<file path="src/rtl/ahb_rr_arbiter_3p.sv">
// Round-robin address-phase arbiter for one AHB output stage shared by three input ports.
// Burst and lock tracking keep the current owner on the slave until the transfer sequence can be broken.
module ahb_rr_arbiter_3p (
    input  logic       HCLK,
    input  logic       HRESETn,
    input  logic       req_port0,
    input  logic       req_port1,
    input  logic       req_port2,
    input  logic       HREADYM,
    input  logic       HSELM,
    input  logic [1:0] HTRANSM,
    input  logic [2:0] HBURSTM,
    input  logic       HMASTLOCKM,
    output logic [1:0] addr_in_port,
    output logic       no_port
);

    localparam logic [1:0] TRANS_IDLE   = 2'b00;
    localparam logic [1:0] TRANS_BUSY   = 2'b01;
    localparam logic [1:0] TRANS_NONSEQ = 2'b10;
    localparam logic [1:0] TRANS_SEQ    = 2'b11;
    localparam logic [2:0] BURST_INCR   = 3'b001;

    logic [3:0] beat_cnt;
    logic [3:0] beat_load;
    logic [3:0] beat_next;
    logic       fixed_burst;
    logic       hold;
    logic [1:0] cand1;
    logic [1:0] cand2;
    logic       grant_valid;
    logic [1:0] grant_idx;

    function automatic logic req_of(input logic [1:0] idx, input logic r0,
                                    input logic r1, input logic r2);
        logic r;
        case (idx)
            2'd0:    r = r0;
            2'd1:    r = r1;
            2'd2:    r = r2;
            default: r = 1'b0;
        endcase
        return r;
    endfunction

    always_comb begin
        fixed_burst = HBURSTM[2] | HBURSTM[1];
        case (HBURSTM[2:1])
            2'b01:   beat_load = 4'd3;
            2'b10:   beat_load = 4'd7;
            2'b11:   beat_load = 4'd15;
            default: beat_load = 4'd0;
        endcase

        // Remaining-beat count describes the beats still to come after the current one.
        beat_next = beat_cnt;
        if (HSELM && (HTRANSM == TRANS_NONSEQ))
            beat_next = beat_load;
        else if ((HTRANSM == TRANS_SEQ) && (beat_cnt != 4'd0))
            beat_next = beat_cnt - 4'd1;
        else if (HTRANSM == TRANS_IDLE)
            beat_next = 4'd0;

        hold = HMASTLOCKM
            || ((HTRANSM == TRANS_NONSEQ) && fixed_burst)
            || ((HTRANSM == TRANS_SEQ) && (beat_cnt > 4'd1))
            || ((HTRANSM == TRANS_BUSY) && (beat_cnt != 4'd0))
            || ((HBURSTM == BURST_INCR)
                && ((HTRANSM == TRANS_SEQ) || (HTRANSM == TRANS_BUSY)));

        // Search order starts after the current owner, which comes last.
        cand1 = (addr_in_port == 2'd2) ? 2'd0 : addr_in_port + 2'd1;
        cand2 = (addr_in_port == 2'd0) ? 2'd2 : addr_in_port - 2'd1;

        grant_valid = 1'b1;
        grant_idx   = addr_in_port;
        if (req_of(cand1, req_port0, req_port1, req_port2))
            grant_idx = cand1;
        else if (req_of(cand2, req_port0, req_port1, req_port2))
            grant_idx = cand2;
        else if (req_of(addr_in_port, req_port0, req_port1, req_port2))
            grant_idx = addr_in_port;
        else
            grant_valid = 1'b0;
    end

    always_ff @(posedge HCLK or negedge HRESETn) begin
        if (!HRESETn) begin
            addr_in_port <= 2'd2;
            no_port      <= 1'b1;
            beat_cnt     <= 4'd0;
        end else if (HREADYM) begin
            beat_cnt <= beat_next;
            if (!hold) begin
                // With nobody requesting, the last grant stays as the pointer.
                if (grant_valid) begin
                    addr_in_port <= grant_idx;
                    no_port      <= 1'b0;
                end else begin
                    no_port <= 1'b1;
                end
            end
        end
    end

endmodule

</file>
<file path="config.mk">
export PLATFORM = asap7
export DESIGN_NAME = ahb_rr_arbiter_3p
export DESIGN_NICKNAME = d
export VERILOG_FILES = /design/src/rtl/ahb_rr_arbiter_3p.sv
export SDC_FILE = /design/constraint.sdc
export NUM_CORES = 1
export LEC_CHECK = 0
export BUFFER_PORTS_ARGS = -buffer_cell BUFx4_ASAP7_75t_R
export CAP_MARGIN = 20
export CORE_MARGIN = 1
export CORE_UTILIZATION = 30
export CORNER = TC
export DETAILED_ROUTE_END_ITERATION = 10
export GPL_TIMING_DRIVEN = 0
export PLACE_DENSITY_LB_ADDON = 0.3
export SYNTH_ARGS = -nofsm -noshare
export SYNTH_HDL_FRONTEND = slang
export SYNTH_SLANG_ARGS = --single-unit
</file>
<file path="constraint.sdc">
# times in ps, capacitances in fF
create_clock -name HCLK -period 325 [get_ports HCLK]
set_clock_uncertainty 15 [all_clocks]
set_input_delay 16.25 -clock HCLK [delete_from_list [all_inputs] [get_ports HCLK]]
set_output_delay 16.25 -clock HCLK [all_outputs]
set_load 1 [all_outputs]
</file>
==> qor.txt, run 1 <==
Status -> completed
Largest net degree at the start of global routing -> 9
Avg Cell Area, Syn -> 0.1233 µm²
Post-DR wirelength/cell -> 1.062 µm
Fin Hold WS -> 1.732 ps
Worst slew margin -> 84.67%
Root Driver -> BUFx2
Detailed Place HPWL -> 119.4 µm
MaxCap Viol Count -> 0
Critical Path Start -> beat_cnt[1]
CTS clk-pin slew, worst paths -> 15 ps
Total chip power -> 0.1208 mW
Async S/R FF share, synth -> 100.0%
Post-synth top area cell -> DFFASRHQNx1
Count leader, synth -> INVx1
Synth top cells by count -> INVx1, DFFASRHQNx1, NAND2x1, OA21x2
Worst Slack Setup Final -> 59.40 ps
Die height -> 7.089 µm
Design area -> 11.27 µm²
Hold Startpoint -> req_port0
GRT overflow -> 0
Area Growth Syn to Fin -> 45.03%
First-pass GRT wire length -> 252 µm
Register bit total from synthesis -> 7
Initial Util -> 31.84%
Clock latency on the worst-skew pair -> 37 ps
Pwr dens -> 10,720 mW/mm²
CTS sink cnt -> 7
Vias in the first global route -> 667
Final GP Congestion -> 0.4573
Port Buffer Count -> 15
Via count -> 646
Worst-Margin Slew -> 49.06 ps
Post-Syn Instances -> 63
CTS tree -> done
Final wirelength -> 137 µm
Die Area -> 50.25 µm²
Setup Viol. Count Final -> 0
Post-Layout Cell Count -> 129
DIE WIDTH -> 7.089 µm
Clock buffer depth -> 2
DRT antenna net count -> 0
Initial DRC count -> 12
Max VDD drop -> 3.181 mV
Fin crit period -> 265.6 ps
H-tree depth -> 1
Final Util -> 46.18%
Worst r2r src -> beat_cnt[1]
Synth cell types -> 22
Worst hold path type -> input port to register
Setup Buffers After CTS -> 0
Core Rows -> 18
Total Neg Setup Slack -> 0 ps
Fraction of layout cells with a size suffix above 1 -> 43.01%
Placed insts -> 120
Max Fanout on Critical Path -> 6
Core Area -> 24.41 µm²
DRC violations left -> 0
IO Count -> 16
YS warnings -> 1
Drt pass-1 iters -> 2
Post-CTS Resized -> 0
RSZ-0062 raised after global routing -> false
Pre-CTS WS -> 62.20 ps
LEAKAGE -> 7.942 nW
WS Path Type -> register to register
Fin nets -> 107
Max Slew Vio Count -> 0
TritonCTS buffer count -> 3
Tot GR Track Use -> 3.888%
Post-synth top area share -> 34.15%
Synth top area cells -> DFFASRHQNx1, NAND2x1, OA21x2
CP Launch Type -> register
Via density -> 5.008
Crit path DAT -> 270 ps
Fin. Hold Viols -> 0
DP Area -> 10.61 µm²
Top_reg_cell synth -> DFFASRHQNx1
Final period util -> 81.72%
Highest Clock Rate -> 3765 MHz
Hold_buf cts -> 5
Synth Cell Area -> 7.771 µm²
Critical path endpoint category -> register
FILL cells -> 149
Post-synthesis sequential area ratio -> 34.15%
Req. time, crit path -> 329 ps
Diode count -> 0
cell type report:
type                       count  area (µm²)  share of cell area (%)
clock buffer                   4      0.2916                   2.587
sequential                     7       2.654                   23.54
tie                            7      0.3062                   2.717
timing repair buffer          20       1.895                   16.82
buffer                         2      0.2916                   2.587
multi-input combinational     42       4.287                   38.03
inverter                      11      0.4957                   4.398
tap                           36       1.050                   9.314
layer usage:
layer | global-route usage (%) | up-vias | wire length (µm) | part of all wire, %
M1 | - | 270 | - | -
M2 | 7.943 | 339 | 52 | 38
M3 | 7.473 | 26 | 65 | 47
M4 | 1.169 | 11 | 9 | 6.6
M5 | 2.560 | 0 | 10 | 7.3
M6 | 0 | 0 | 0 | 0
M7 | 0 | - | 0 | 0
worst max-delay path: stages (launching register included):
cell and delay, ps:
DFFASRHQNx1 73, AND3x1 42, AO21x1 22, OA211x2 27
BUFx6f 19, AND4x1 31, AO21x2 17
registers in the layout, indices dropped and copies added, names as in the netlist:
register      count
addr_in_port      2
beat_cnt          4
no_port           1
placed cells by master (no fill, tap or decap), drive strengths merged:
master     instances
AND2               1
AND3               4
AND4               1
AO21               5
AO22               2
AO221              1
AO32               2
AOI21              4
BUF               26
DFFASRHQN          7
INV               11
NAND2              6
NOR2               2
OA21               5
OA211              3
OAI21              3
OR2                2
OR3                1
TIEHI              7
final timing paths:
path | endpoint | slack, ps | depth (start not counted)
max | addr_in_port[1] | 59 | 6
min | addr_in_port[0] | 2 | 3
max reg2reg | addr_in_port[1] | 59 | 6
min reg2reg | beat_cnt[2] | 53 | 1
max in group asynchronous | addr_in_port[1] | 251 | 4
min in group asynchronous | beat_cnt[1] | 13 | 4
power breakdown:
group	switching (mW)	internal, mW
logic	0.0233	0.0330
registers	0.00908	0.0340
clock network	0.00903	0.0124
logic make-up (layout without fill, tap and decap cells):
kind of cell	count (synthesis)	count (layout)	share of synthesized area (%)
buffers and inverters	13	37	10.13
other	1	7	0.5629
AOI/OAI and AO/OA	25	25	35.83
DFF	7	7	34.15
and+or+nand+nor	17	17	19.32
Power figures use the tool's default switching activity.
==> run 2: changes to the inputs <==
clock period = 270 ps   (was 325 ps; I/O delays follow)
==> qor.txt, run 2 (same netlist as run 1, synthesis figures left out) <==
Max VDD drop -> 3.867 mV
Die Area -> 50.25 µm²
Fin crit period -> 254.0 ps
Hold path depth -> 3
Worst hold path type -> input port to register
Max Slew Vio Count -> 0
Tot GR Track Use -> 3.917%
Drt pass-1 iters -> 2
Clock latency on the worst-skew pair -> 36 ps
Highest Clock Rate -> 3937 MHz
Max Fanout on Critical Path -> 6
Final GP Congestion -> 0.4573
Worst Slack Setup Final -> 15.98 ps
Vias in the first global route -> 673
Crit Reg-Reg Endpoint -> addr_in_port[1]
MaxCap Viol Count -> 0
FF-to-FF path depth -> 6
DRT antenna net count -> 0
CTS sink cnt -> 7
Clock buffer depth -> 2
CTS tree -> done
Via density -> 4.955
Diode count -> 0
Core Area -> 24.41 µm²
Root Driver -> BUFx2
Final wirelength -> 138 µm
LEAKAGE -> 8.427 nW
CP Launch Type -> register
Area Growth Syn to Fin -> 49.35%
Hold path endpoint -> beat_cnt[3]
WS Path Type -> register to register
Biggest regs -> beat_cnt x4, addr_in_port x2, no_port x1
GRT overflow -> 0
Crit path DAT -> 258 ps
Pwr dens -> 13,020 mW/mm²
Post-DR wirelength/cell -> 1.038 µm
Hold Startpoint -> HBURSTM[1]
CTS clk-pin slew, worst paths -> 15 ps
Total Neg Setup Slack -> 0 ps
RSZ-0062 raised after global routing -> false
Critical path endpoint category -> register
Worst slew margin -> 84.50%
Fin nets -> 111
Port Buffer Count -> 15
Final period util -> 94.08%
Commonest non-fill, non-tap cell in the layout -> BUFx4
DRC violations left -> 0
Worst-Margin Slew -> 49.60 ps
Initial DRC count -> 8
Most frequent cells in the layout -> BUFx4, INVx1, BUFx2
Die height -> 7.089 µm
FILL cells -> 148
Worst r2r src -> beat_cnt[1]
IO Count -> 16
First-pass GRT wire length -> 254 µm
Largest net degree at the start of global routing -> 9
Register bank with the most flops -> beat_cnt
Via count -> 659
R2R Setup Slk -> 16 ps
H-tree depth -> 1
Fraction of layout cells with a size suffix above 1 -> 45.36%
Status -> completed
Max reg flops -> 4
Core Rows -> 18
DIE WIDTH -> 7.089 µm
Detailed Place HPWL -> 119.4 µm
Initial Util -> 31.84%
Setup Viol. Count Final -> 0
Pre-CTS WS -> 7.198 ps
TritonCTS buffer count -> 3
Fin. Hold Viols -> 0
Req. time, crit path -> 274 ps
[run 2: changes by cell type in the layout (fill, tap and decap cells not counted), sizes merged]
cell	delta
BUF	+4
[run 2: cell type report]
type	instances	area (µm²)	share of cell area, %
plain buffers	2	0.2916	2.513
well taps	36	1.050	9.045
repair buffers	24	2.231	19.22
clock buffers	4	0.2916	2.513
tie cells	7	0.3062	2.638
inverters	11	0.4957	4.271
flip-flops and latches	7	2.654	22.86
multi-input cells	42	4.287	36.93
[run 2: routing by layer]
| metal | global-route usage [%] | wire length [µm] | up-vias |
|---|---|---|---|
| M1 | - | - | 278 |
| M2 | 8.018 | 54 | 343 |
| M3 | 7.536 | 66 | 27 |
| M4 | 1.169 | 9 | 11 |
| M5 | 2.560 | 8 | 0 |
| M6 | 0 | 0 | 0 |
| M7 | 0 | 0 | - |
[run 2: how the worst max path moves through the flow]
stage | from | endpoint | slack [ps]
final | beat_cnt[1] | addr_in_port[1] | 16
after global placement | beat_cnt[1] | addr_in_port[1] | 7
after global routing | beat_cnt[1] | addr_in_port[1] | 8
after floorplan | beat_cnt[1] | addr_in_port[1] | 17
after CTS | beat_cnt[1] | addr_in_port[1] | 4
after detailed placement | beat_cnt[1] | addr_in_port[1] | 7
[run 2: where the power goes]
| part | switching (mW) | internal (mW) | total (mW) |
|---|---|---|---|
| Clock | 0.0108 | 0.0149 | 0.0257 |
| Combinational | 0.0309 | 0.0444 | 0.0753 |
| Sequential | 0.00919 | 0.0409 | 0.0501 |
[run 2: per-stage QoR]
| stage | instances | total power, mW | hold slack (ps) | cell area (µm²) | utilization, % |
|---|---|---|---|---|---|
| after floorplan | 69 | 0.09786 | -28.17 | 8.034 | - |
| after global placement | 120 | 0.1191 | -0.02454 | 10.61 | 43.49 |
| after detailed placement | 120 | 0.1195 | 0.1722 | 10.61 | 43.49 |
| after CTS | 130 | 0.1466 | 9.230 | 11.34 | 46.48 |
| after global routing | 133 | 0.1578 | 10.20 | 11.61 | 47.55 |
| final | 133 | 0.1511 | 9.623 | 11.61 | 47.55 |
[run 2: timing repair]
item                       4_1_cts  5_1_grt
hold buffers                     6        0
gates resized for setup          0        0
setup buffers                    0        3
setup endpoints to repair        0        1
hold endpoints to repair         9        0
[run 2: critical path: stages, from the launching register on]
cell and delay (ps):
DFFASRHQNx1 64, AND3x1 39, AO21x1 22, OA211x2 27
BUFx6f 19, AND4x1 31, AO21x2 17
==> run 3: changes to the inputs <==
==> constraint.sdc (replaced) <==
# times in ps, capacitances in fF
create_clock -name HCLK -period 270 [get_ports HCLK]
set_clock_uncertainty 15 [all_clocks]
set_input_delay 54 -clock HCLK [delete_from_list [all_inputs] [get_ports HCLK]]
set_output_delay 54 -clock HCLK [all_outputs]
set_load 1 [all_outputs]
==> qor.txt, run 3 (same netlist as run 1, synthesis figures left out) <==
Drt pass-1 iters -> 2
Register bank with the most flops -> beat_cnt
Pwr dens -> 13,330 mW/mm²
Status -> completed
CTS tree -> done
Final GP Congestion -> 0.4573
RSZ-0062 raised after global routing -> false
Crit Reg-Reg Endpoint -> addr_in_port[1]
Tot GR Track Use -> 3.772%
GRT overflow -> 0
IO Count -> 16
Final Util -> 46.06%
Worst-Margin Slew -> 49.60 ps
Max VDD drop -> 3.862 mV
CTS sink cnt -> 7
Crit path DAT -> 258 ps
Area Growth Syn to Fin -> 44.66%
LEAKAGE -> 8.086 nW
Req. time, crit path -> 274 ps
Max reg flops -> 4
Initial DRC count -> 8
Die Area -> 50.25 µm²
Total Neg Setup Slack -> 0 ps
FF-to-FF path depth -> 6
Biggest regs -> beat_cnt x4, addr_in_port x2, no_port x1
CTS clk-pin slew, worst paths -> 15 ps
Die height -> 7.089 µm
WS Path Type -> register to register
Max Fanout on Critical Path -> 6
Post-CTS Resized -> 0
Diode count -> 0
TritonCTS buffer count -> 3
Final period util -> 94.10%
First-pass GRT wire length -> 244 µm
DRT antenna net count -> 0
Setup Viol. Count Final -> 0
Worst slew margin -> 84.50%
Max Slew Vio Count -> 0
Highest Clock Rate -> 3936 MHz
Worst hold path type -> input port to asynchronous set/reset pin
Core Rows -> 18
Fin crit period -> 254.1 ps
Clock buffer depth -> 2
MaxCap Viol Count -> 0
Detailed Place HPWL -> 119.4 µm
Fraction of layout cells with a size suffix above 1 -> 42.39%
Fin nets -> 106
Total chip power -> 0.1499 mW
Final wirelength -> 137 µm
Root Driver -> BUFx2
R2R Setup Slk -> 16 ps
Clock latency on the worst-skew pair -> 36 ps
Critical path endpoint category -> register
Port Buffer Count -> 15
CP Launch Type -> register
Largest net degree at the start of global routing -> 9
Worst r2r src -> beat_cnt[1]
Via count -> 634
DIE WIDTH -> 7.089 µm
Initial Util -> 31.84%
DRC violations left -> 0
Vias in the first global route -> 643
Fin. Hold Viols -> 0
Core Area -> 24.41 µm²
Via density -> 4.953
Post-DR wirelength/cell -> 1.070 µm
Most frequent cells in the layout -> BUFx4, INVx1, DFFASRHQNx1, TIEHIx1, NAND2x1
H-tree depth -> 1
Commonest non-fill, non-tap cell in the layout -> BUFx4
[run 3: area by class of cell]
cell class	instances	area, µm²
well taps	36	1.050
plain buffers	2	0.2916
fillers	150	13.17
tie cells	7	0.3062
clock buffers	4	0.2916
multi-input cells	42	4.287
repair buffers	19	1.866
flip-flops and latches	7	2.654
inverters	11	0.4957
[run 3: worst max path at each step]
stage                           start         endpoint  slack (ps)  cells past startpoint
after detailed placement  beat_cnt[1]  addr_in_port[1]           7                      6
after floorplan           beat_cnt[1]  addr_in_port[1]          17                      6
after global placement    beat_cnt[1]  addr_in_port[1]           7                      6
after global routing      beat_cnt[1]  addr_in_port[1]           8                      6
final                     beat_cnt[1]  addr_in_port[1]          16                      6
after CTS                 beat_cnt[1]  addr_in_port[1]           4                      6
[run 3: per-layer routing]
metal | global-route usage [%] | share of wire (%) | wire (µm)
M6 | 0 | 0 | 0
M4 | 1.336 | 8.0 | 11
M2 | 7.564 | 37 | 51
M5 | 2.560 | 7.3 | 10
M7 | 0 | 0 | 0
M3 | 7.156 | 47 | 64
[run 3: power breakdown]
part / switching (mW) / total [mW] / internal (mW)
combinational: 0.0306 / 0.0741 / 0.0435
clock: 0.0108 / 0.0257 / 0.0149
sequential: 0.00920 / 0.0501 / 0.0409
[run 3: what timing repair did]
action,CTS,global route
hold buffers,1,0
endpoints found under the hold margin,5,0
endpoints found under the setup margin,0,1
setup buffers,0,3
[run 3: critical path: stages, from the launching register on]
cell         delay (ps)
DFFASRHQNx1          64
AND3x1               39
AO21x1               22
OA211x2              27
BUFx6f               19
AND4x1               31
AO21x2               17
[run 3: metrics by stage]
stage	setup WS, ps	area [µm²]	hold slack [ps]	instances
2_1_floorplan	16.95	8.034	12.33	69
3_3_place_gp	6.823	10.61	40.48	120
3_5_place_dp	7.198	10.61	40.67	120
4_1_cts	3.565	10.98	14.49	125
5_1_grt	7.737	11.24	14.20	128
6_report	15.93	11.24	14.23	128
